Note: the PDK is modified. The flow below ran on ASAP7 with modified .lib files, in which the cells' delays, pin capacitances and power were randomly rescaled. The results are therefore not those of the original ASAP7. The other PDK files (.lef, .gds, wire RC) are unchanged.

**src/rtl/bram_scanout_pkg.sv**
```systemverilog
// Shared definitions for blocks facing the 256x16 block RAM.
package bram_scanout_pkg;

  localparam int unsigned DEF_ADDRESS_WIDTH = 8;
  localparam int unsigned DEF_DATA_WIDTH    = 16;

  typedef enum logic [2:0] {
    ST_IDLE,
    ST_FETCH,
    ST_LOAD,
    ST_SHIFT,
    ST_FINISH
  } state_e;

endpackage

```
**src/rtl/bit_period_strobe.sv**
```systemverilog
// Bit-period timer: counts CLOCKS_PER_BIT cycles and strobes on the last one.
module bit_period_strobe #(
  parameter int unsigned CLOCKS_PER_BIT = 4
) (
  input  logic clk_i,
  input  logic rst_i,
  input  logic clear_i,
  output logic strobe_o
);

  localparam int unsigned CW = (CLOCKS_PER_BIT > 1) ? $clog2(CLOCKS_PER_BIT) : 1;
  localparam logic [CW-1:0] LAST = CW'(CLOCKS_PER_BIT - 1);

  logic [CW-1:0] cnt_q, cnt_d;
  logic          at_last;

  // Next count: restart on clear or at the end of each period.
  always_comb begin
    at_last = (cnt_q == LAST);
    cnt_d   = cnt_q + 1'b1;
    if (clear_i || at_last) begin
      cnt_d = '0;
    end
  end

  // Period counter register.
  always_ff @(posedge clk_i or posedge rst_i) begin
    if (rst_i) begin
      cnt_q <= '0;
    end else begin
      cnt_q <= cnt_d;
    end
  end

  assign strobe_o = at_last && !clear_i;

endmodule

```
**src/rtl/bram_scanout.sv**
```systemverilog
// Reads a run of words from a block RAM and shifts them out MSB first,
// prefetching the next word so consecutive words stream without gaps.
module bram_scanout
  import bram_scanout_pkg::*;
#(
  parameter int unsigned ADDRESS_WIDTH  = DEF_ADDRESS_WIDTH,
  parameter int unsigned DATA_WIDTH     = DEF_DATA_WIDTH,
  parameter int unsigned CLOCKS_PER_BIT = 4
) (
  input  logic                     CLK,
  input  logic                     reset,
  input  logic                     start,
  input  logic [ADDRESS_WIDTH-1:0] start_address,
  input  logic [ADDRESS_WIDTH:0]   word_count,
  output logic                     busy,
  output logic                     done,
  output logic [ADDRESS_WIDTH-1:0] read_address,
  output logic                     read_enable,
  input  logic [DATA_WIDTH-1:0]    read_data,
  output logic                     serial_out,
  output logic                     frame
);

  localparam int unsigned BW = $clog2(DATA_WIDTH);
  localparam logic [BW-1:0] LSB_BIT = BW'(DATA_WIDTH - 1);
  // With one clock per bit the LSB period is a single cycle, too short to
  // read and capture in; the prefetch then moves one bit earlier and the
  // returning data is taken straight off read_data at the word boundary.
  localparam logic [BW-1:0] PF_BIT  = BW'((CLOCKS_PER_BIT == 1) ? DATA_WIDTH - 2 : DATA_WIDTH - 1);

  state_e                   state_q, state_d;
  logic [ADDRESS_WIDTH-1:0] addr_q, addr_d;
  logic [ADDRESS_WIDTH:0]   rem_q, rem_d;
  logic [DATA_WIDTH-1:0]    shreg_q, shreg_d;
  logic [DATA_WIDTH-1:0]    next_q, next_d;
  logic [BW-1:0]            bit_q, bit_d;
  logic                     have_next_q, have_next_d;
  logic                     pf_valid_q, pf_valid_d;
  logic                     first_q, first_d;
  logic                     zdone_q, zdone_d;
  logic                     pf;
  logic                     strobe;
  logic [DATA_WIDTH-1:0]    load_word;

  bit_period_strobe #(
    .CLOCKS_PER_BIT(CLOCKS_PER_BIT)
  ) u_strobe (
    .clk_i   (CLK),
    .rst_i   (reset),
    .clear_i (state_q != ST_SHIFT),
    .strobe_o(strobe)
  );

  // Next-state, read control and shift datapath.
  always_comb begin
    state_d     = state_q;
    addr_d      = addr_q;
    rem_d       = rem_q;
    shreg_d     = shreg_q;
    next_d      = next_q;
    bit_d       = bit_q;
    have_next_d = have_next_q;
    zdone_d     = 1'b0;
    pf          = 1'b0;
    read_enable = 1'b0;
    load_word   = pf_valid_q ? read_data : next_q;
    if (pf_valid_q) begin
      next_d = read_data;
    end
    unique case (state_q)
      ST_IDLE: begin
        if (start && !zdone_q) begin
          if (word_count != '0) begin
            addr_d  = start_address;
            rem_d   = word_count;
            state_d = ST_FETCH;
          end else begin
            zdone_d = 1'b1;
          end
        end
      end
      ST_FETCH: begin
        read_enable = 1'b1;
        addr_d      = addr_q + 1'b1;
        rem_d       = rem_q - 1'b1;
        state_d     = ST_LOAD;
      end
      ST_LOAD: begin
        shreg_d     = read_data;
        bit_d       = '0;
        have_next_d = 1'b0;
        state_d     = ST_SHIFT;
      end
      ST_SHIFT: begin
        if (first_q && (bit_q == PF_BIT) && (rem_q != '0) && !have_next_q) begin
          pf          = 1'b1;
          read_enable = 1'b1;
          addr_d      = addr_q + 1'b1;
          rem_d       = rem_q - 1'b1;
          have_next_d = 1'b1;
        end
        if (strobe) begin
          if (bit_q == LSB_BIT) begin
            if (have_next_q) begin
              shreg_d     = load_word;
              bit_d       = '0;
              have_next_d = 1'b0;
            end else begin
              state_d = ST_FINISH;
            end
          end else begin
            shreg_d = shreg_q << 1;
            bit_d   = bit_q + 1'b1;
          end
        end
      end
      ST_FINISH: begin
        state_d = ST_IDLE;
      end
      default: begin
        state_d = ST_IDLE;
      end
    endcase
    pf_valid_d = pf;
    first_d    = (state_d == ST_SHIFT) && ((state_q != ST_SHIFT) || strobe);
  end

  // State and datapath registers.
  always_ff @(posedge CLK or posedge reset) begin
    if (reset) begin
      state_q     <= ST_IDLE;
      addr_q      <= '0;
      rem_q       <= '0;
      shreg_q     <= '0;
      next_q      <= '0;
      bit_q       <= '0;
      have_next_q <= 1'b0;
      pf_valid_q  <= 1'b0;
      first_q     <= 1'b0;
      zdone_q     <= 1'b0;
    end else begin
      state_q     <= state_d;
      addr_q      <= addr_d;
      rem_q       <= rem_d;
      shreg_q     <= shreg_d;
      next_q      <= next_d;
      bit_q       <= bit_d;
      have_next_q <= have_next_d;
      pf_valid_q  <= pf_valid_d;
      first_q     <= first_d;
      zdone_q     <= zdone_d;
    end
  end

  assign busy         = (state_q != ST_IDLE);
  assign done         = (state_q == ST_FINISH) || zdone_q;
  assign frame        = (state_q == ST_SHIFT);
  assign serial_out   = frame && shreg_q[DATA_WIDTH-1];
  assign read_address = addr_q;

endmodule

```
**config.mk**
```make
export PLATFORM = asap7
export DESIGN_NAME = bram_scanout
export DESIGN_NICKNAME = d
export VERILOG_FILES = /design/src/rtl/bram_scanout_pkg.sv /design/src/rtl/bit_period_strobe.sv /design/src/rtl/bram_scanout.sv
export SDC_FILE = /design/constraint.sdc
export NUM_CORES = 1
export LEC_CHECK = 0
export ABC_AREA = 0
export ABC_CLOCK_PERIOD_IN_PS = 340
export BC_NLDM_LIB_FILES = /design/modified/asap7sc7p5t_AO_RVT_FF_nldm_211120.lib /design/modified/asap7sc7p5t_INVBUF_RVT_FF_nldm_220122.lib /design/modified/asap7sc7p5t_OA_RVT_FF_nldm_211120.lib /design/modified/asap7sc7p5t_SIMPLE_RVT_FF_nldm_211120.lib /design/modified/asap7sc7p5t_SEQ_RVT_FF_nldm_220123.lib
export BUFFER_PORTS_ARGS = -buffer_cell BUFx2_ASAP7_75t_R
export CAP_MARGIN = 20
export CORE_UTILIZATION = 60
export CORNER = BC
export CTS_BUF_LIST = BUFx8_ASAP7_75t_R
export DETAILED_ROUTE_END_ITERATION = 10
export PLACE_DENSITY = 0.83
export REMOVE_ABC_BUFFERS = 1
export SYNTH_ARGS = -nofsm -noshare
export SYNTH_HDL_FRONTEND = slang
export SYNTH_SLANG_ARGS = --single-unit
```
**constraint.sdc**
```tcl
# times in ps, capacitances in fF
create_clock -name CLK -period 340 [get_ports CLK]
set_input_delay 68 -clock CLK [delete_from_list [all_inputs] [get_ports CLK]]
set_output_delay 68 -clock CLK [all_outputs]
set_load 2 [all_outputs]
```
**asap7_excerpts/config.mk**
```make
# From asap7/config.mk (excerpt)
# The design's config.mk overrides what is set with ?=.
export DONT_USE_CELLS          = *x1p*_ASAP7* *xp*_ASAP7*
export DONT_USE_CELLS          += SDF* ICG*
export IO_PLACER_H             ?= M4
export IO_PLACER_V             ?= M5
export PLACE_DENSITY ?= 0.60
export MIN_ROUTING_LAYER       ?= M2
export MIN_CLK_ROUTING_LAYER   ?= M4
export MAX_ROUTING_LAYER       ?= M7
```
**asap7_excerpts/tech.lef**
```lef
# From asap7/lef/asap7_tech_1x_201209.lef (excerpt)
LAYER M2
  TYPE ROUTING ;
  DIRECTION HORIZONTAL ;
  WIDTH 0.018 ;
  PITCH 0.045 0.036 ;
END M2
LAYER M3
  TYPE ROUTING ;
  DIRECTION VERTICAL ;
  PITCH 0.036 ;
  WIDTH 0.018 ;
END M3
LAYER M4
  TYPE ROUTING ;
  DIRECTION HORIZONTAL ;
  PITCH 0.048 ;
  WIDTH 0.024 ;
END M4
LAYER M5
  TYPE ROUTING ;
  DIRECTION VERTICAL ;
  PITCH 0.048 ;
  WIDTH 0.024 ;
END M5
LAYER M6
  TYPE ROUTING ;
  DIRECTION HORIZONTAL ;
  PITCH 0.064 ;
  WIDTH 0.032 ;
END M6
LAYER M7
  TYPE ROUTING ;
  DIRECTION VERTICAL ;
  PITCH 0.064 ;
  WIDTH 0.032 ;
  TYPE ROUTING ;
  DIRECTION VERTICAL ;
END M7
# From asap7/lef/asap7sc7p5t_28_R_1x_220121a.lef (excerpt)
SITE asap7sc7p5t
  CLASS CORE ;
  SIZE 0.054 BY 0.270 ;
END asap7sc7p5t
```
**asap7_excerpts/setRC.tcl**
```tcl
# From asap7/setRC.tcl (excerpt)
# kohm/um and fF/um, for estimates until the routed wires are extracted.
set_layer_rc -layer M2 -resistance 4.62311E-02 -capacitance 1.84542E-01
set_layer_rc -layer M3 -resistance 3.63251E-02 -capacitance 1.53955E-01
set_layer_rc -layer M4 -resistance 2.03083E-02 -capacitance 1.89434E-01
set_layer_rc -layer M5 -resistance 1.93005E-02 -capacitance 1.71593E-01
set_layer_rc -layer M6 -resistance 1.18619E-02 -capacitance 1.76146E-01
set_layer_rc -layer M7 -resistance 1.25311E-02 -capacitance 1.47030E-01
set_wire_rc -signal -resistance 3.23151E-02 -capacitance 1.73323E-01
set_wire_rc -clock -resistance 5.13971E-02 -capacitance 1.44549E-01
```
**asap7_excerpts/modified/cells.lib**
```liberty
/* Modified .lib (not the original ASAP7 values) */
/* Excerpt of the modified library that the flow read. It holds, for a selection of cell families,
   the type with the most total area after synthesis of the first run. It also covers part of the
   worst setup path after layout of the first run. Delay tables are given for some arcs of that
   path, cut to the rows and columns near its slews and loads. Where several tables fit an arc's
   edges, the slowest sets its delay; tables that set no delay on this path are left out. Further
   tables are examples, with their first few index points only. Units and nominal conditions, the
   same in each file, are given once. Other cells, attributes and tables are omitted. */
/* /design/modified/asap7sc7p5t_AO_RVT_FF_nldm_211120.lib (modified) */
library (asap7sc7p5t_AO_RVT_FF_nldm_211120) {
  delay_model : table_lookup;
  capacitive_load_unit (1,ff);
  leakage_power_unit : "1pW";
  time_unit : "1ps";
  voltage_unit : "1V";
  nom_voltage : 0.77;
  lu_table_template (delay_template_7x7_x1) {
    variable_1 : input_net_transition;
    variable_2 : total_output_net_capacitance;
  }
  cell (AO21x1_ASAP7_75t_R) {
    area : 0.08748;
    leakage_power () {
      value : 103.339;
    }
    pin (Y) {
      direction : output;
      function : "(A1 * A2) + (B)";
    }
    pin (A1) {
      direction : input;
      capacitance : 0.713009;
    }
    pin (A2) {
      direction : input;
      capacitance : 0.729299;
    }
    pin (B) {
      direction : input;
      capacitance : 0.729632;
    }
  }
  cell (AOI21x1_ASAP7_75t_R) {
    area : 0.11664;
    pin (Y) {
      direction : output;
      function : "(!A1 * !B) + (!A2 * !B)";
      timing () {
        related_pin : "B";
        timing_sense : negative_unate;
        timing_type : combinational;
        when : "(A1 * !A2)";
        cell_rise (delay_template_7x7_x1) {
          index_1 ("5, 10, 20");
          index_2 ("0.72, 1.44, 2.88");
          values ( \
            "8.40742, 10.512, 14.6842", \
            "10.0395, 12.1685, 16.3158", \
            "12.7032, 15.3787, 19.8488" \
          );
        }
      }
    }
    pin (A1) {
      direction : input;
      capacitance : 1.42576;
    }
    pin (A2) {
      direction : input;
      capacitance : 1.25324;
    }
    pin (B) {
      direction : input;
      capacitance : 1.42786;
    }
  }
}
/* /design/modified/asap7sc7p5t_INVBUF_RVT_FF_nldm_220122.lib (modified) */
library (asap7sc7p5t_INVBUF_RVT_FF_nldm_211120) {
  lu_table_template (delay_template_7x7_x1) {
    variable_1 : input_net_transition;
    variable_2 : total_output_net_capacitance;
  }
  cell (BUFx2_ASAP7_75t_R) {
    area : 0.0729;
    leakage_power () {
      value : 88.7182;
    }
    pin (Y) {
      direction : output;
      function : "A";
      timing () {
        related_pin : "A";
        timing_sense : positive_unate;
        timing_type : combinational;
        cell_rise (delay_template_7x7_x1) {
          index_1 ("10, 20");
          index_2 ("1.44, 2.88, 5.76");
          values ( \
            "13.3688, 15.5142, 19.3305", \
            "15.9102, 18.0422, 21.8489" \
          );
        }
      }
    }
    pin (A) {
      direction : input;
      capacitance : 0.779007;
    }
  }
  cell (INVx1_ASAP7_75t_R) {
    area : 0.04374;
    leakage_power () {
      value : 29.3546;
    }
    pin (Y) {
      direction : output;
      function : "!A";
      timing () {
        related_pin : "A";
        timing_sense : negative_unate;
        timing_type : combinational;
        cell_rise (delay_template_7x7_x1) {
          index_1 ("5, 10, 20");
          index_2 ("0.72, 1.44");
          values ( \
            "4.06697, 5.61338", \
            "5.22433, 6.9302", \
            "6.86221, 9.12813" \
          );
        }
      }
    }
    pin (A) {
      direction : input;
      capacitance : 1.00506;
    }
  }
}
/* /design/modified/asap7sc7p5t_OA_RVT_FF_nldm_211120.lib (modified) */
library (asap7sc7p5t_OA_RVT_FF_nldm_211120) {
  lu_table_template (delay_template_7x7_x1) {
    variable_1 : input_net_transition;
    variable_2 : total_output_net_capacitance;
  }
  power_lut_template (power_template_7x7_x1) {
    variable_1 : input_transition_time;
    variable_2 : total_output_net_capacitance;
  }
  cell (OA21x2_ASAP7_75t_R) {
    area : 0.10206;
    pin (Y) {
      direction : output;
      function : "(A1 * B) + (A2 * B)";
      timing () {
        related_pin : "A2";
        timing_sense : positive_unate;
        timing_type : combinational;
        cell_rise (delay_template_7x7_x1) {
          index_1 ("20, 40");
          index_2 ("1.44, 2.88");
          values ( \
            "26.0804, 29.4991", \
            "31.1156, 34.6236" \
          );
        }
      }
    }
    pin (A1) {
      direction : input;
      capacitance : 0.828598;
    }
    pin (A2) {
      direction : input;
      capacitance : 0.868977;
    }
    pin (B) {
      direction : input;
      capacitance : 0.85267;
    }
  }
  cell (OA31x2_ASAP7_75t_R) {
    area : 0.2187;
    leakage_power () {
      value : 196.033;
    }
    pin (Y) {
      direction : output;
      function : "(A1 * B1) + (A2 * B1) + (A3 * B1)";
      internal_power () {
        related_pin : "B1";
        when : "(!A1 * !A2 * A3)";
        rise_power (power_template_7x7_x1) {
          index_1 ("5, 10");
          index_2 ("1.44, 2.88, 5.76");
          values ( \
            "0.219363, 0.226265, 0.236419", \
            "0.215757, 0.222543, 0.232718" \
          );
        }
      }
    }
    pin (A1) {
      direction : input;
      capacitance : 1.30899;
    }
    pin (A2) {
      direction : input;
      capacitance : 1.31476;
    }
    pin (A3) {
      direction : input;
      capacitance : 1.55264;
    }
    pin (B1) {
      direction : input;
      capacitance : 0.74526;
    }
  }
}
/* /design/modified/asap7sc7p5t_SIMPLE_RVT_FF_nldm_211120.lib (modified) */
library (asap7sc7p5t_SIMPLE_RVT_FF_nldm_250407) {
  lu_table_template (delay_template_7x7) {
    variable_1 : input_net_transition;
    variable_2 : total_output_net_capacitance;
  }
  power_lut_template (power_template_7x7) {
    variable_1 : input_transition_time;
    variable_2 : total_output_net_capacitance;
  }
  cell (AND2x2_ASAP7_75t_R) {
    area : 0.08748;
    cell_leakage_power : 116.065;
    leakage_power () {
      value : 116.065;
    }
    pin (Y) {
      direction : output;
      function : "(A * B)";
      timing () {
        related_pin : "A";
        timing_sense : positive_unate;
        timing_type : combinational;
        cell_rise (delay_template_7x7) {
          index_1 ("5, 10");
          index_2 ("1.44, 2.88");
          values ( \
            "12.1676, 14.2511", \
            "12.9798, 15.0613" \
          );
        }
      }
    }
    pin (A) {
      direction : input;
      capacitance : 0.559872;
    }
    pin (B) {
      direction : input;
      capacitance : 0.571241;
    }
  }
  cell (NAND2x1_ASAP7_75t_R) {
    area : 0.08748;
    cell_leakage_power : 76.6739;
    leakage_power () {
      value : 76.6739;
    }
    pin (Y) {
      direction : output;
      function : "(!A) + (!B)";
      timing () {
        related_pin : "A";
        timing_sense : negative_unate;
        timing_type : combinational;
        cell_rise (delay_template_7x7) {
          index_1 ("5, 10");
          index_2 ("0.72, 1.44, 2.88");
          values ( \
            "6.20395, 7.80576, 10.9194", \
            "7.51518, 9.12656, 12.2614" \
          );
        }
      }
      internal_power () {
        related_pin : "B";
        rise_power (power_template_7x7) {
          index_1 ("5, 10");
          index_2 ("0.72, 1.44");
          values ( \
            "0.246042, 0.269004", \
            "0.224405, 0.244327" \
          );
        }
      }
    }
    pin (A) {
      direction : input;
      capacitance : 1.13293;
    }
    pin (B) {
      direction : input;
      capacitance : 1.13458;
    }
  }
  cell (NOR2x1_ASAP7_75t_R) {
    area : 0.08748;
    cell_leakage_power : 33.4872;
    leakage_power () {
      value : 33.4872;
    }
    pin (Y) {
      direction : output;
      function : "(!A * !B)";
      timing () {
        related_pin : "A";
        timing_sense : negative_unate;
        timing_type : combinational;
        cell_rise (delay_template_7x7) {
          index_1 ("5, 10, 20");
          index_2 ("0.72, 1.44");
          values ( \
            "9.6102, 12.2858", \
            "11.3364, 14.0974", \
            "13.5603, 16.8522" \
          );
        }
      }
    }
    pin (A) {
      direction : input;
      capacitance : 1.49253;
    }
    pin (B) {
      direction : input;
      capacitance : 1.51274;
    }
  }
  cell (OR3x1_ASAP7_75t_R) {
    area : 0.08748;
    cell_leakage_power : 58.9734;
    leakage_power () {
      value : 58.9734;
    }
    pin (Y) {
      direction : output;
      function : "(A) + (B) + (C)";
    }
    pin (A) {
      direction : input;
      capacitance : 0.673306;
    }
    pin (B) {
      direction : input;
      capacitance : 0.631583;
    }
    pin (C) {
      direction : input;
      capacitance : 0.665656;
    }
  }
  cell (OR3x2_ASAP7_75t_R) {
    area : 0.10206;
    pin (Y) {
      direction : output;
      function : "(A) + (B) + (C)";
      timing () {
        related_pin : "C";
        timing_sense : positive_unate;
        timing_type : combinational;
        cell_fall (delay_template_7x7) {
          index_1 ("10, 20, 40, 80");
          index_2 ("1.44, 2.88, 5.76, 11.52");
          values ( \
            "29.1223, 32.4785, 37.9002, 47.023", \
            "31.0764, 34.4282, 39.858, 48.9698", \
            "34.4748, 37.8978, 43.4048, 52.5698", \
            "39.7834, 43.3041, 48.9538, 58.3122" \
          );
        }
      }
    }
    pin (A) {
      direction : input;
      capacitance : 0.674208;
    }
    pin (B) {
      direction : input;
      capacitance : 0.631528;
    }
    pin (C) {
      direction : input;
      capacitance : 0.66271;
    }
  }
  cell (OR4x1_ASAP7_75t_R) {
    area : 0.10206;
    pin (Y) {
      direction : output;
      function : "(A) + (B) + (C) + (D)";
      timing () {
        related_pin : "C";
        timing_sense : positive_unate;
        timing_type : combinational;
        cell_fall (delay_template_7x7) {
          index_1 ("40, 80, 160");
          index_2 ("0.72, 1.44, 2.88");
          values ( \
            "35.2436, 38.6635, 44.1478", \
            "40.5858, 44.0946, 49.7566", \
            "49.9884, 53.7128, 59.6105" \
          );
        }
      }
    }
    pin (A) {
      direction : input;
      capacitance : 0.676638;
    }
    pin (B) {
      direction : input;
      capacitance : 0.632054;
    }
    pin (C) {
      direction : input;
      capacitance : 0.630704;
    }
    pin (D) {
      direction : input;
      capacitance : 0.649356;
    }
  }
  cell (TIEHIx1_ASAP7_75t_R) {
    area : 0.04374;
    cell_leakage_power : 0.89944;
    leakage_power () {
      value : 0.89944;
    }
    pin (H) {
      direction : output;
      function : "1";
    }
  }
  cell (XOR2x2_ASAP7_75t_R) {
    area : 0.16038;
    cell_leakage_power : 171.915;
    leakage_power () {
      value : 171.915;
    }
    pin (Y) {
      direction : output;
      function : "(A * !B) + (!A * B)";
      timing () {
        related_pin : "A";
        timing_sense : non_unate;
        timing_type : combinational;
        cell_rise (delay_template_7x7) {
          index_1 ("5, 10, 20");
          index_2 ("1.44, 2.88");
          values ( \
            "29.1039, 32.3611", \
            "30.9526, 34.2151", \
            "34.1678, 37.433" \
          );
        }
      }
    }
    pin (A) {
      direction : input;
      capacitance : 1.03566;
    }
    pin (B) {
      direction : input;
      capacitance : 1.12501;
    }
  }
}
/* /design/modified/asap7sc7p5t_SEQ_RVT_FF_nldm_220123.lib (modified) */
library (asap7sc7p5t_SEQ_RVT_FF_nldm_220123) {
  lu_table_template (delay_template_7x7) {
    variable_1 : input_net_transition;
    variable_2 : total_output_net_capacitance;
  }
  power_lut_template (passive_power_template_7x1) {
    variable_1 : input_transition_time;
  }
  cell (DFFASRHQNx1_ASAP7_75t_R) {
    area : 0.37908;
    leakage_power () {
      value : 274.566;
    }
    pin (QN) {
      direction : output;
      function : "IQN";
      timing () {
        related_pin : "CLK";
        timing_sense : non_unate;
        timing_type : rising_edge;
        cell_fall (delay_template_7x7) {
          index_1 ("10, 20");
          index_2 ("2.88, 5.76");
          values ( \
            "57.4705, 68.9306", \
            "60.8079, 72.2687" \
          );
        }
      }
    }
    pin (CLK) {
      direction : input;
      capacitance : 0.62894;
      internal_power () {
        when : "(!D * !RESETN * !SETN * !QN)";
        rise_power (passive_power_template_7x1) {
          index_1 ("5, 10");
          values ( \
            "0.35457, 0.34944" \
          );
        }
      }
    }
    pin (D) {
      direction : input;
      capacitance : 0.779286;
    }
    pin (RESETN) {
      direction : input;
      capacitance : 1.00364;
    }
    pin (SETN) {
      direction : input;
      capacitance : 1.45558;
    }
    ff (IQN,IQNN) {
      clear : "!SETN";
      clocked_on : "CLK";
      next_state : "!D";
      preset : "!RESETN";
    }
  }
}
```
The following results are with the modified .lib, not the original.
## The excerpt's cells in the synthesized netlist of the first run

Instances and area:

| cell | number | area (µm²) |
|---|---|---|
| DFFASRHQNx1 | 62 | 23.503 |
| NAND2x1 | 54 | 4.724 |
| OA31x2 | 15 | 3.280 |
| AND2x2 | 27 | 2.362 |
| AO21x1 | 21 | 1.837 |
| OR3x1 | 20 | 1.750 |
| BUFx2 | 20 | 1.458 |
| INVx1 | 32 | 1.400 |
| OA21x2 | 12 | 1.225 |
| NOR2x1 | 9 | 0.787 |
| AOI21x1 | 5 | 0.583 |
| OR4x1 | 5 | 0.510 |
| XOR2x2 | 2 | 0.321 |
| OR3x2 | 1 | 0.102 |
| TIEHIx1 | 1 | 0.044 |
| types not in the excerpt (14) | 87 | 10.002 |
| total | 373 | 53.888 |

## Cell delays on the worst setup path of the routed design of the first run

Extracted parasitics: loads include the wires, and delays are computed at the effective capacitance, not at the whole load.

- Path kind: register -> output
- Clock arrival at the launching flip-flop: 38.9 ps

Arc by arc:

| cell | timing arc | transitions | wire delay to the input (ps) | input slew (ps) | fanout | load (fF) | cell delay (ps) | arrival at the output (ps) |
|---|---|---|---|---|---|---|---|---|
| DFFASRHQNx1 | CLK -> QN | rise -> fall | 0.0 | 12.1 | 4 | 4.46 | 64.3 | 103.1 |
| OR4x1 | C -> Y | fall -> fall | 0.3 | 43.2 | 3 | 2.83 | 44.2 | 147.7 |
| OR3x2 | C -> Y | fall -> fall | 0.3 | 24.8 | 3 | 3.66 | 36.6 | 184.6 |
| AOI21x1 | B -> Y | fall -> rise | 0.2 | 18.8 | 2 | 2.29 | 17.5 | 202.4 |
| OA21x2 | A2 -> Y | rise -> rise | 0.2 | 25.2 | 1 | 1.14 | 26.6 | 229.2 |
| BUFx2 | A -> Y | rise -> rise | 0.2 | 11.7 | 1 | 2.21 | 14.9 | 244.2 |

- Arrival time: 244.4 ps
- Data required time: 272.0 ps
- Slack: 27.6 ps

The following results are with the modified .lib, not the original.
==> report_table.html, run 1 <==
<table>
<tr><th>Metric</th><th>Value</th></tr>
<tr><th colspan="2">Clock network</th></tr>
<tr><td>Clock Path Buffers</td><td>2</td></tr>
<tr><td>CTS tree</td><td>built</td></tr>
<tr><td>Clock root buffer</td><td>BUFx8_ASAP7_75t_R</td></tr>
<tr><td>H-tree levels</td><td>3</td></tr>
<tr><td>Total of cells resized after clock tree synthesis</td><td>0</td></tr>
<tr><td>Worst skew pair latency</td><td>40 ps</td></tr>
<tr><td>Hold Buf Count CTS</td><td>0</td></tr>
<tr><td>Register clock-pin slew on the reported worst setup and hold paths</td><td>14 ps</td></tr>
<tr><td>Post-CTS setup buffer count</td><td>0</td></tr>
<tr><td>Number of clock buffers inserted by TritonCTS</td><td>9</td></tr>
<tr><td>Sinks on the clock net</td><td>62</td></tr>
<tr><th colspan="2">Synthesis</th></tr>
<tr><td>Yosys top cell area share</td><td>0.436</td></tr>
<tr><td>Netlist cell types</td><td>29</td></tr>
<tr><td>Ranking of synthesized cells by area</td><td>DFFASRHQNx1_ASAP7_75t_R (44%), NAND2x1_ASAP7_75t_R (8.8%), OA31x2_ASAP7_75t_R (6.1%)</td></tr>
<tr><td>Synthesized area</td><td>53.9 um^2</td></tr>
<tr><td>Register area share after synthesis</td><td>0.436</td></tr>
<tr><td>Synthesized instance count</td><td>373</td></tr>
<tr><td>Area leader, netlist</td><td>DFFASRHQNx1_ASAP7_75t_R</td></tr>
<tr><td>Synthesized flop and latch total</td><td>62</td></tr>
<tr><td>Yosys synthesis warning count</td><td>1</td></tr>
<tr><td>Mean cell area of the mapped netlist</td><td>0.144 um^2</td></tr>
<tr><th colspan="2">Routing</th></tr>
<tr><td>Router iterations before antenna repair</td><td>4</td></tr>
<tr><td>Final routed wirelength across all metal layers</td><td>1040 um</td></tr>
<tr><td>DRC errors left</td><td>0</td></tr>
<tr><td>Post-detailed-route wirelength per cell</td><td>1.89 um</td></tr>
<tr><td>Via Count</td><td>3,995</td></tr>
<tr><td>Number of DRC markers in iteration 0</td><td>119</td></tr>
<tr><td>M2 wire length</td><td>342 um</td></tr>
<tr><td>Detail Route M3 WL</td><td>546 um</td></tr>
<tr><td>Via density</td><td>7.22</td></tr>
<tr><td>Routed Antenna Nets</td><td>0</td></tr>
<tr><td>M4 wire length</td><td>111 um</td></tr>
<tr><th colspan="2">Floorplan</th></tr>
<tr><td>Die Y-Extent</td><td>11.5 um</td></tr>
<tr><td>Io pins</td><td>49</td></tr>
<tr><td>Core outline area</td><td>86.8 um^2</td></tr>
<tr><td>Die width</td><td>11.5 um</td></tr>
<tr><td>Std-Cell Rows</td><td>34</td></tr>
<tr><td>Effective utilization at floorplan</td><td>0.621</td></tr>
<tr><td>Total die area</td><td>132 um^2</td></tr>
<tr><th colspan="2">Setup path</th></tr>
<tr><td>Reg2Reg Setup Slack</td><td>54 ps</td></tr>
<tr><td>Biggest cell delay along the critical path</td><td>64 ps</td></tr>
<tr><td>Combined buffer and inverter count along the critical path</td><td>1</td></tr>
<tr><td>Critical path fanouts, max</td><td>4</td></tr>
<tr><td>Element type at the critical path start</td><td>flop</td></tr>
<tr><td>Crit path DAT</td><td>244 ps</td></tr>
<tr><td>Ordered cell list for the critical path</td><td>OR4x1 -&gt; OR3x2 -&gt; AOI21x1 -&gt; OA21x2 -&gt; BUFx2</td></tr>
<tr><td>Worst path top cell family by delay</td><td>simple AND/OR/NAND/NOR gates</td></tr>
<tr><td>Cell with the largest stage delay on the worst path</td><td>DFFASRHQNx1_ASAP7_75t_R</td></tr>
<tr><td>Kind of critical path</td><td>flop to output pin</td></tr>
<tr><td>Data required time of the critical path</td><td>272 ps</td></tr>
<tr><td>Critical Path Sink Type</td><td>output pin</td></tr>
<tr><th colspan="2">Place</th></tr>
<tr><td>Final RePlAce weighted congestion</td><td>0.546</td></tr>
<tr><td>Port Buf Inserts</td><td>48</td></tr>
<tr><td>Worst setup timing slack at the placement stage</td><td>66.8 ps</td></tr>
<tr><td>Post-Place Cell Area</td><td>61.1 um^2</td></tr>
<tr><td>Final HPWL DP</td><td>729 um</td></tr>
<tr><th colspan="2">Power</th></tr>
<tr><td>Switch share</td><td>0.394</td></tr>
<tr><td>Total chip power</td><td>0.00134 W</td></tr>
<tr><td>Pwr dens</td><td>21,100 nW/um^2</td></tr>
<tr><td>Leak pwr</td><td>40.4 nW</td></tr>
<tr><td>Largest voltage drop on the vdd net</td><td>5500 uV</td></tr>
<tr><td>Relative contribution of combinational cells to total power</td><td>0.414</td></tr>
<tr><td>Internal power consumption</td><td>0.000814 W</td></tr>
<tr><td>Sw Pwr</td><td>0.000529 W</td></tr>
<tr><td>Clk pwr share</td><td>0.197</td></tr>
<tr><td>Sequential group share of total power</td><td>0.389</td></tr>
<tr><th colspan="2">Finish</th></tr>
<tr><td>Footprint of the multi-input gates</td><td>27.1 um^2</td></tr>
<tr><td>Final nets</td><td>516</td></tr>
<tr><td>Signed area change from the synthesized netlist to the final layout</td><td>18.0%</td></tr>
<tr><td>Final cell area excluding filler cells</td><td>63.6 um^2</td></tr>
<tr><td>Count of fill cells added during filler insertion</td><td>432</td></tr>
<tr><td>Fraction of final layout cells with drive strength greater than 1</td><td>0.313</td></tr>
<tr><td>Most frequent cells in the layout</td><td>DFFASRHQNx1_ASAP7_75t_R (62), TIEHIx1_ASAP7_75t_R (62), NAND2x1_ASAP7_75t_R (54), BUFx2_ASAP7_75t_R (48), INVx1_ASAP7_75t_R (33)</td></tr>
<tr><td>Sequential cell area</td><td>23.5 um^2</td></tr>
<tr><td>Util after Layout</td><td>0.733</td></tr>
<tr><td>Total inserted antenna cells</td><td>0</td></tr>
<tr><th colspan="2">STA</th></tr>
<tr><td>RSZ-0062 raised after global routing</td><td>no</td></tr>
<tr><td>Fin crit share</td><td>0.919</td></tr>
<tr><td>Setup-failing EPs final</td><td>0</td></tr>
<tr><td>Number of hold violations in the final report</td><td>0</td></tr>
<tr><td>Slew at the pin with the worst max-slew slack</td><td>115 ps</td></tr>
<tr><td>Worst clock skew on the final layout</td><td>2.93 ps</td></tr>
<tr><td>Worst rel slew slack</td><td>0.642</td></tr>
<tr><td>Number of max-slew violations in the final report</td><td>0</td></tr>
<tr><td>Timing-limited maximum frequency</td><td>3200 MHz</td></tr>
<tr><td>Tmin final</td><td>312 ps</td></tr>
<tr><td>Final worst slack</td><td>27.6 ps</td></tr>
<tr><th colspan="2">Outcome</th></tr>
<tr><td>Outcome</td><td>completed</td></tr>
<tr><th colspan="2">Global route</th></tr>
<tr><td>Overall global routing resource usage</td><td>0.0971</td></tr>
<tr><td>Sum of overflow across all layers after global routing</td><td>0</td></tr>
<tr><td>First-pass GRT wire length</td><td>1690 um</td></tr>
<tr><td>Via count of the first global-routing pass</td><td>3,724</td></tr>
<tr><td>Pin count of the biggest net entering global routing</td><td>63</td></tr>
<tr><th colspan="2">Worst hold path</th></tr>
<tr><td>Worst hold-check path type</td><td>input pin to flop</td></tr>
<tr><th colspan="2">Flow run</th></tr>
<tr><td>Maximum capacitance violations</td><td>0</td></tr>
</table>
tightest hold or removal path: cells and delay by family:
| family | cells | cell delay [ps] |
|---|---|---|
| simple gates | 1 | 6 |
| compound gates | 1 | 9 |
| buf+inv | 1 | 11 |
cells in the mapped netlist:
cell,instances
OR3x1_ASAP7_75t_R,20
BUFx2_ASAP7_75t_R,20
AOI21x1_ASAP7_75t_R,5
INVx1_ASAP7_75t_R,32
DFFASRHQNx1_ASAP7_75t_R,62
OA21x2_ASAP7_75t_R,12
AO21x1_ASAP7_75t_R,21
OR4x1_ASAP7_75t_R,5
AOI22x1_ASAP7_75t_R,3
XOR2x2_ASAP7_75t_R,2
OR3x2_ASAP7_75t_R,1
BUFx3_ASAP7_75t_R,3
NOR2x1_ASAP7_75t_R,9
OAI21x1_ASAP7_75t_R,19
AO22x1_ASAP7_75t_R,2
AO221x1_ASAP7_75t_R,1
AO32x2_ASAP7_75t_R,1
AO31x2_ASAP7_75t_R,3
NAND2x1_ASAP7_75t_R,54
OA31x2_ASAP7_75t_R,15
OR2x2_ASAP7_75t_R,2
AND2x2_ASAP7_75t_R,27
BUFx6f_ASAP7_75t_R,1
OA211x2_ASAP7_75t_R,15
TIEHIx1_ASAP7_75t_R,1
AND5x1_ASAP7_75t_R,1
AND3x1_ASAP7_75t_R,16
AO32x1_ASAP7_75t_R,15
AND4x1_ASAP7_75t_R,5
layout make-up:
cell class	instances	share of cell area
clock inverters	7	0.00734
multi-input cells	254	0.426
inverters	32	0.0220
clock buffers	9	0.0248
repair buffers	59	0.0766
well taps	68	0.0312
tie cells	62	0.0427
flip-flops and latches	62	0.370
stage by stage:
| step | setup TNS, ps | instances | hold WS [ps] |
|---|---|---|---|
| floorplan | -3085 | 410 | 46.6 |
| global placement | 0 | 536 | 47.9 |
| detailed placement | 0 | 536 | 48.5 |
| CTS | 0 | 552 | 39.7 |
| global route | 0 | 553 | 39.3 |
| finish | 0 | 553 | 39.0 |
state kept, by name (all words and copies together) (netlist names):
name and flops:
next_q 16, shreg_q 16, rem_q 9, read_address 8, bit_q 4, state_q 3, u_strobe.cnt_q 2, first_q 1
have_next_q 1, pf_valid_q 1, zdone_q 1
kinds of logic after synthesis:
family,synth area share
XOR/XNOR,0.00595
buffers and inverters,0.0606
other,0.000812
flip-flops,0.436
AND/OR/NAND/NOR,0.231
AO/OA/AOI/OAI,0.266
power by group through the flow:
stage	registers, W	clock network (W)	logic, W
final	0.000522	0.000265	0.000556
after global routing	0.000527	0.000275	0.000578
after CTS	0.000521	0.000266	0.000552
after detailed placement	0.000526	0	0.000552
after global placement	0.000525	0	0.000541
after floorplan	0.000515	0	0.000474
path summary, 6_finish.rpt:
check,endpoint,cells after the start,startpoint
worst max-delay path,read_enable,5,bit_q[2]
worst max register to register,shreg_q[14],5,bit_q[2]
max in group asynchronous,first_q,4,reset
worst min-delay path,next_q[0],3,read_data[0]
worst min register to register,bit_q[3],1,bit_q[3]
min in group asynchronous,next_q[7],3,reset
metal layers:
metal	up-vias	GRT usage	part of all wire
M1	1461	-	-
M2	2178	0.218	0.33
M3	307	0.196	0.52
M4	49	0.0234	0.11
M5	0	0.0382	0.042
M6	0	0	0
M7	-	0	0
Power figures use the tool's default switching activity.
==> run 2, diff against run 1 <==
Settings changed: ABC_CLOCK_PERIOD_IN_PS 340 to 310, HOLD_SLACK_MARGIN set to 6.0.
Clock period 340 ps to 310 ps, I/O delays scaled along.
The following results are with the modified .lib, not the original.
==> run 2 against run 1 <==
Compared with the run above:
- sequential cell count did not move
- final cell count rose by 0.90%
- global-route usage fell by 0.12 points
- design area rose by 0.96%
- die area did not move
- core utilization rose by 0.71 points
- combinational power rose by 11%
- first-iteration DRC count fell by 27%
- register-to-register slack got worse by 20 ps
- critical path depth did not move
- power rose by 11%
- critical path type unchanged
- largest power group unchanged
==> report_table.html, run 2 (same netlist as run 1, synthesis figures left out) <==
<table>
<tr><th>Metric</th><th>Value</th></tr>
<tr><th colspan="2">Flow run</th></tr>
<tr><td>Maximum capacitance violations</td><td>0</td></tr>
<tr><th colspan="2">Finish</th></tr>
<tr><td>Signed area change from the synthesized netlist to the final layout</td><td>19.1%</td></tr>
<tr><td>Most frequent cells in the layout</td><td>DFFASRHQNx1_ASAP7_75t_R (62), TIEHIx1_ASAP7_75t_R (62), NAND2x1_ASAP7_75t_R (54), BUFx2_ASAP7_75t_R (48), INVx1_ASAP7_75t_R (32)</td></tr>
<tr><td>Largest registers in the final layout</td><td>next_q x16, shreg_q x16, rem_q x9</td></tr>
<tr><td>Sequential cell area</td><td>23.5 um^2</td></tr>
<tr><td>Final cell area excluding filler cells</td><td>64.2 um^2</td></tr>
<tr><td>Fraction of final layout cells with drive strength greater than 1</td><td>0.322</td></tr>
<tr><td>Footprint of the multi-input gates</td><td>27.1 um^2</td></tr>
<tr><td>Final nets</td><td>521</td></tr>
<tr><td>Total inserted antenna cells</td><td>0</td></tr>
<tr><td>Count of fill cells added during filler insertion</td><td>433</td></tr>
<tr><th colspan="2">Power</th></tr>
<tr><td>Largest voltage drop on the vdd net</td><td>6800 uV</td></tr>
<tr><td>Leak pwr</td><td>41.1 nW</td></tr>
<tr><td>Sw Pwr</td><td>0.000579 W</td></tr>
<tr><td>Pwr dens</td><td>23,200 nW/um^2</td></tr>
<tr><td>Internal power consumption</td><td>0.000912 W</td></tr>
<tr><td>Relative contribution of combinational cells to total power</td><td>0.415</td></tr>
<tr><td>Switch share</td><td>0.388</td></tr>
<tr><td>Total chip power</td><td>0.00149 W</td></tr>
<tr><td>Sequential group share of total power</td><td>0.383</td></tr>
<tr><td>Clk pwr share</td><td>0.203</td></tr>
<tr><th colspan="2">Routing</th></tr>
<tr><td>Via Count</td><td>4,037</td></tr>
<tr><td>Via density</td><td>7.23</td></tr>
<tr><td>Number of DRC markers in iteration 0</td><td>87</td></tr>
<tr><td>Final routed wirelength across all metal layers</td><td>1040 um</td></tr>
<tr><td>Routed Antenna Nets</td><td>0</td></tr>
<tr><td>Router iterations before antenna repair</td><td>4</td></tr>
<tr><td>DRC errors left</td><td>0</td></tr>
<tr><td>Post-detailed-route wirelength per cell</td><td>1.86 um</td></tr>
<tr><th colspan="2">Clock network</th></tr>
<tr><td>Worst skew pair latency</td><td>40 ps</td></tr>
<tr><td>Clock root buffer</td><td>BUFx8_ASAP7_75t_R</td></tr>
<tr><td>Sinks on the clock net</td><td>62</td></tr>
<tr><td>Total of cells resized after clock tree synthesis</td><td>0</td></tr>
<tr><td>CTS tree</td><td>built</td></tr>
<tr><td>Hold Buf Count CTS</td><td>0</td></tr>
<tr><td>Number of clock buffers inserted by TritonCTS</td><td>9</td></tr>
<tr><td>Register clock-pin slew on the reported worst setup and hold paths</td><td>13 ps</td></tr>
<tr><td>H-tree levels</td><td>3</td></tr>
<tr><td>Clock Path Buffers</td><td>2</td></tr>
<tr><th colspan="2">Floorplan</th></tr>
<tr><td>Die width</td><td>11.5 um</td></tr>
<tr><td>Die Y-Extent</td><td>11.5 um</td></tr>
<tr><td>Effective utilization at floorplan</td><td>0.621</td></tr>
<tr><td>Std-Cell Rows</td><td>34</td></tr>
<tr><td>Io pins</td><td>49</td></tr>
<tr><td>Total die area</td><td>132 um^2</td></tr>
<tr><td>Core outline area</td><td>86.8 um^2</td></tr>
<tr><th colspan="2">STA</th></tr>
<tr><td>Slew at the pin with the worst max-slew slack</td><td>100 ps</td></tr>
<tr><td>Number of max-slew violations in the final report</td><td>0</td></tr>
<tr><td>Tmin final</td><td>302 ps</td></tr>
<tr><td>RSZ-0062 raised after global routing</td><td>no</td></tr>
<tr><td>Setup-failing EPs final</td><td>0</td></tr>
<tr><td>Number of hold violations in the final report</td><td>0</td></tr>
<tr><td>Fin crit share</td><td>0.973</td></tr>
<tr><td>Worst clock skew on the final layout</td><td>2.57 ps</td></tr>
<tr><td>Timing-limited maximum frequency</td><td>3310 MHz</td></tr>
<tr><td>Total negative setup slack</td><td>0 ps</td></tr>
<tr><td>Worst rel slew slack</td><td>0.687</td></tr>
<tr><th colspan="2">Worst hold path</th></tr>
<tr><td>Hold path startpoint</td><td>read_data[0]</td></tr>
<tr><td>Worst hold-check path type</td><td>input pin to flop</td></tr>
<tr><th colspan="2">Setup path</th></tr>
<tr><td>First element of the critical path</td><td>bit_q[2]</td></tr>
<tr><td>Critical path fanouts, max</td><td>4</td></tr>
<tr><td>Crit path DAT</td><td>240 ps</td></tr>
<tr><td>Reg-to-reg startpoint</td><td>bit_q[2]</td></tr>
<tr><td>Critical Path Sink Type</td><td>output pin</td></tr>
<tr><td>Data required time of the critical path</td><td>248 ps</td></tr>
<tr><td>Element type at the critical path start</td><td>flop</td></tr>
<tr><td>Kind of critical path</td><td>flop to output pin</td></tr>
<tr><th colspan="2">Global route</th></tr>
<tr><td>Overall global routing resource usage</td><td>0.0959</td></tr>
<tr><td>Via count of the first global-routing pass</td><td>3,699</td></tr>
<tr><td>Sum of overflow across all layers after global routing</td><td>0</td></tr>
<tr><td>First-pass GRT wire length</td><td>1680 um</td></tr>
<tr><td>Pin count of the biggest net entering global routing</td><td>63</td></tr>
<tr><th colspan="2">Place</th></tr>
<tr><td>Post-Place Cell Area</td><td>61.4 um^2</td></tr>
<tr><td>Final RePlAce weighted congestion</td><td>0.554</td></tr>
<tr><td>Final HPWL DP</td><td>729 um</td></tr>
<tr><td>Port Buf Inserts</td><td>48</td></tr>
<tr><th colspan="2">Outcome</th></tr>
<tr><td>Outcome</td><td>completed</td></tr>
</table>
[run 2: final cells by class]
cell class	count	share of cell area
Tie cell	62	0.0422
Timing Repair Buffer	64	0.0836
Multi-Input combinational cell	254	0.422
Clock buffer	10	0.0273
Tap cell	68	0.0309
Sequential cell	62	0.366
Clock inverter	6	0.00636
Inverter	32	0.0218
[run 2: repair_timing]
item                                    in CTS  in global routing
endpoints found under the hold margin        0                  0
endpoints found under the setup margin       0                  1
setup buffers                                0                  2
[run 2: stage by stage]
step	utilization	setup slack, ps	instances	hold slack, ps
4_1_cts	0.733	3.81	555	34.4
3_5_place_dp	0.708	48.2	539	48.7
5_1_grt	0.740	3.90	558	34.5
2_1_floorplan	-	-183	410	46.6
6_report	0.740	8.32	558	34.5
3_3_place_gp	0.708	49.6	539	48.2
[run 2: path summary, 6_finish.rpt]
check / end / slack, ps / depth (start not counted)
min reg2reg: bit_q[3] / 49 / 1
min in group asynchronous: next_q[7] / 39 / 3
max in group asynchronous: next_q[15] / 210 / 4
max reg2reg: shreg_q[8] / 34 / 6
max: read_enable / 8 / 5
min: next_q[0] / 34 / 3
[run 2: critical path, cell delays in order (launching register included)]
cell and delay, ps:
DFFASRHQNx1_ASAP7_75t_R 64, OR4x1_ASAP7_75t_R 41, OR3x2_ASAP7_75t_R 36, AOI21x1_ASAP7_75t_R 17, OA21x2_ASAP7_75t_R 26, BUFx2_ASAP7_75t_R 15
[run 2: power groups by stage]
stage / clock, W / combinational [W] / sequential (W)
2_1_floorplan: 0 / 0.000520 / 0.000565
3_3_place_gp: 0 / 0.000603 / 0.000574
3_5_place_dp: 0 / 0.000613 / 0.000576
4_1_cts: 0.000303 / 0.000615 / 0.000570
5_1_grt: 0.000312 / 0.000642 / 0.000578
6_report: 0.000302 / 0.000618 / 0.000571
[run 2: per-layer routing]
layer,wire [um],GRT usage,vias up
M5,47,0.0382,0
M2,363,0.216,2191
M3,524,0.195,326
M1,-,-,1471
M7,0,0,-
M6,0,0,0
M4,103,0.0207,49
==> run 3, diff against run 2 <==
Settings changed: ABC_CLOCK_PERIOD_IN_PS 310 to 340, PLACE_DENSITY 0.83 to 0.84.
Clock period 310 ps to 340 ps, I/O delays scaled along.
The following results are with the modified .lib, not the original.
==> run 3 against run 2 <==
Compared with the run above:
- critical endpoint unchanged
- sequential cell count stayed put
- core utilization is 1.2 points lower
- sequential power is 8.6% lower
- critical path depth stayed put
- sequential share of layout area is 0.63 points higher
- clock power is 12% lower
- non-clock buffer count is 7 lower
- register-to-register slack better by 17 ps
- setup slack better by 17 ps
- clock skew hardly changed
- combinational power is 11% lower
- worst hold slack better by 5.9 ps
- largest power group unchanged
==> report_table.html, run 3 (same netlist as run 1, synthesis figures left out) <==
<table>
<tr><th>Metric</th><th>Value</th></tr>
<tr><th colspan="2">Setup path</th></tr>
<tr><td>Kind of critical path</td><td>flop to output pin</td></tr>
<tr><td>Reg-to-reg startpoint</td><td>bit_q[2]</td></tr>
<tr><td>Cell with the largest stage delay on the worst path</td><td>DFFASRHQNx1_ASAP7_75t_R</td></tr>
<tr><td>Data required time of the critical path</td><td>272 ps</td></tr>
<tr><td>Worst path top cell family by delay</td><td>simple AND/OR/NAND/NOR gates</td></tr>
<tr><td>Combined buffer and inverter count along the critical path</td><td>1</td></tr>
<tr><td>Critical Path Sink Type</td><td>output pin</td></tr>
<tr><td>Depth of the worst register-to-register path</td><td>5</td></tr>
<tr><td>Reg2Reg Setup Slack</td><td>51 ps</td></tr>
<tr><td>Critical path fanouts, max</td><td>4</td></tr>
<tr><td>Crit path DAT</td><td>247 ps</td></tr>
<tr><td>Biggest cell delay along the critical path</td><td>63 ps</td></tr>
<tr><td>Destination of the worst register-to-register timing path</td><td>shreg_q[14]</td></tr>
<tr><td>Ordered cell list for the critical path</td><td>OR4x1 -&gt; OR3x2 -&gt; AOI21x1 -&gt; OA21x2 -&gt; BUFx2</td></tr>
<tr><td>Element type at the critical path start</td><td>flop</td></tr>
<tr><th colspan="2">Power</th></tr>
<tr><td>Switch share</td><td>0.392</td></tr>
<tr><td>Relative contribution of combinational cells to total power</td><td>0.411</td></tr>
<tr><td>Sequential group share of total power</td><td>0.391</td></tr>
<tr><td>Largest voltage drop on the vdd net</td><td>5450 uV</td></tr>
<tr><td>Clk pwr share</td><td>0.198</td></tr>
<tr><td>Internal power consumption</td><td>0.000812 W</td></tr>
<tr><td>Sw Pwr</td><td>0.000523 W</td></tr>
<tr><td>Pwr dens</td><td>21,200 nW/um^2</td></tr>
<tr><td>Total chip power</td><td>0.00134 W</td></tr>
<tr><td>Leak pwr</td><td>39.8 nW</td></tr>
<tr><th colspan="2">Worst hold path</th></tr>
<tr><td>Hold Path Stages</td><td>3</td></tr>
<tr><td>Worst hold-check path type</td><td>input pin to flop</td></tr>
<tr><td>End of the worst hold path</td><td>next_q[10]</td></tr>
<tr><td>Hold path startpoint</td><td>read_data[10]</td></tr>
<tr><th colspan="2">STA</th></tr>
<tr><td>Slew at the pin with the worst max-slew slack</td><td>136 ps</td></tr>
<tr><td>Tmin final</td><td>315 ps</td></tr>
<tr><td>Worst clock skew on the final layout</td><td>2.54 ps</td></tr>
<tr><td>Worst rel slew slack</td><td>0.575</td></tr>
<tr><td>Number of hold violations in the final report</td><td>0</td></tr>
<tr><td>Setup-failing EPs final</td><td>0</td></tr>
<tr><td>RSZ-0062 raised after global routing</td><td>no</td></tr>
<tr><td>Fin crit share</td><td>0.926</td></tr>
<tr><td>Number of max-slew violations in the final report</td><td>0</td></tr>
<tr><td>Timing-limited maximum frequency</td><td>3180 MHz</td></tr>
<tr><td>Final worst slack</td><td>25.2 ps</td></tr>
<tr><td>Worst hold slack across all endpoints</td><td>40.4 ps</td></tr>
<tr><th colspan="2">Global route</th></tr>
<tr><td>Overall global routing resource usage</td><td>0.0945</td></tr>
<tr><td>Sum of overflow across all layers after global routing</td><td>0</td></tr>
<tr><td>Pin count of the biggest net entering global routing</td><td>42</td></tr>
<tr><td>First-pass GRT wire length</td><td>1640 um</td></tr>
<tr><td>Via count of the first global-routing pass</td><td>3,577</td></tr>
<tr><th colspan="2">Floorplan</th></tr>
<tr><td>Std-Cell Rows</td><td>34</td></tr>
<tr><td>Effective utilization at floorplan</td><td>0.621</td></tr>
<tr><td>Die Y-Extent</td><td>11.5 um</td></tr>
<tr><td>Core outline area</td><td>86.8 um^2</td></tr>
<tr><td>Die width</td><td>11.5 um</td></tr>
<tr><td>Total die area</td><td>132 um^2</td></tr>
<tr><td>Io pins</td><td>49</td></tr>
<tr><th colspan="2">Clock network</th></tr>
<tr><td>H-tree levels</td><td>3</td></tr>
<tr><td>Clock Path Buffers</td><td>2</td></tr>
<tr><td>CTS tree</td><td>built</td></tr>
<tr><td>Sinks on the clock net</td><td>62</td></tr>
<tr><td>Total of cells resized after clock tree synthesis</td><td>0</td></tr>
<tr><td>Hold Buf Count CTS</td><td>0</td></tr>
<tr><td>Post-CTS setup buffer count</td><td>0</td></tr>
<tr><td>Worst skew pair latency</td><td>40 ps</td></tr>
<tr><td>Register clock-pin slew on the reported worst setup and hold paths</td><td>12 ps</td></tr>
<tr><td>Clock root buffer</td><td>BUFx8_ASAP7_75t_R</td></tr>
<tr><td>Number of clock buffers inserted by TritonCTS</td><td>9</td></tr>
<tr><th colspan="2">Finish</th></tr>
<tr><td>Fraction of final layout cells with drive strength greater than 1</td><td>0.311</td></tr>
<tr><td>Signed area change from the synthesized netlist to the final layout</td><td>17.1%</td></tr>
<tr><td>Number of standard cells in the final layout excluding fillers</td><td>551</td></tr>
<tr><td>Final nets</td><td>514</td></tr>
<tr><td>Largest registers in the final layout</td><td>next_q x16, shreg_q x16, rem_q x9</td></tr>
<tr><td>Total inserted antenna cells</td><td>0</td></tr>
<tr><td>Most frequent cells in the layout</td><td>DFFASRHQNx1_ASAP7_75t_R (62), TIEHIx1_ASAP7_75t_R (62), NAND2x1_ASAP7_75t_R (54), BUFx2_ASAP7_75t_R (48), INVx1_ASAP7_75t_R (33)</td></tr>
<tr><th colspan="2">Routing</th></tr>
<tr><td>Via density</td><td>7.17</td></tr>
<tr><td>DRC errors left</td><td>0</td></tr>
<tr><td>Via Count</td><td>3,952</td></tr>
<tr><td>Post-detailed-route wirelength per cell</td><td>1.80 um</td></tr>
<tr><td>Router iterations before antenna repair</td><td>4</td></tr>
<tr><td>Final routed wirelength across all metal layers</td><td>994 um</td></tr>
<tr><td>Number of DRC markers in iteration 0</td><td>153</td></tr>
<tr><td>Routed Antenna Nets</td><td>0</td></tr>
<tr><th colspan="2">Place</th></tr>
<tr><td>Final HPWL DP</td><td>681 um</td></tr>
<tr><td>Placed Cells</td><td>535</td></tr>
<tr><td>Final RePlAce weighted congestion</td><td>0.552</td></tr>
<tr><td>Worst setup timing slack at the placement stage</td><td>66.0 ps</td></tr>
<tr><td>Port Buf Inserts</td><td>48</td></tr>
<tr><th colspan="2">Flow run</th></tr>
<tr><td>Maximum capacitance violations</td><td>0</td></tr>
<tr><th colspan="2">Outcome</th></tr>
<tr><td>Outcome</td><td>completed</td></tr>
</table>
-- run 3: worst register-to-register path, stage by stage (launching register included) --
cell	delay (ps)
DFFASRHQNx1_ASAP7_75t_R	63
OR4x1_ASAP7_75t_R	47
OA21x2_ASAP7_75t_R	32
OAI21x1_ASAP7_75t_R	34
BUFx6f_ASAP7_75t_R	30
OA31x2_ASAP7_75t_R	67
-- run 3: power by group through the flow --
stage          clock network [W]  logic (W)  registers [W]
2_1_floorplan                  0   0.000474       0.000515
3_3_place_gp                   0   0.000540       0.000524
3_5_place_dp                   0   0.000547       0.000526
4_1_cts                 0.000267   0.000548       0.000520
5_1_grt                 0.000276   0.000572       0.000527
6_report                0.000265   0.000549       0.000522
-- run 3: how the worst max path moves through the flow --
stage               start              end  slack [ps]  cells past startpoint
2_1_floorplan    bit_q[2]      shreg_q[10]        -153                      4
3_3_place_gp   state_q[0]  read_address[0]          67                      6
3_5_place_dp   state_q[0]         rem_q[0]          66                      6
4_1_cts          bit_q[2]      read_enable          25                      5
5_1_grt          bit_q[2]      read_enable          19                      5
6_report         bit_q[2]      read_enable          25                      5
-- run 3: routing by layer --
layer,vias to the layer above,wire length [um],global-route usage
M7,-,0,0
M6,0,0,0
M5,0,45,0.0370
M4,56,114,0.0219
M3,286,485,0.183
M2,2153,348,0.223
M1,1457,-,-
-- run 3: area by class of cell --
cell class	instances	area (um^2)
well taps	68	1.98
tie cells	62	2.71
inverters	32	1.40
fillers	432	23.6
flip-flops and latches	62	23.5
clock buffers	9	1.57
clock inverters	7	0.467
multi-input cells	254	27.1
repair buffers	57	4.40
-- run 3: per-stage QoR --
stage,area (um^2),setup TNS (ps),utilization
final,63.1,0,0.728
after global routing,63.1,0,0.728
after CTS,63.1,0,0.728
after detailed placement,61.1,0,0.704
after global placement,61.1,0,0.704
after floorplan,54.7,-3085,-
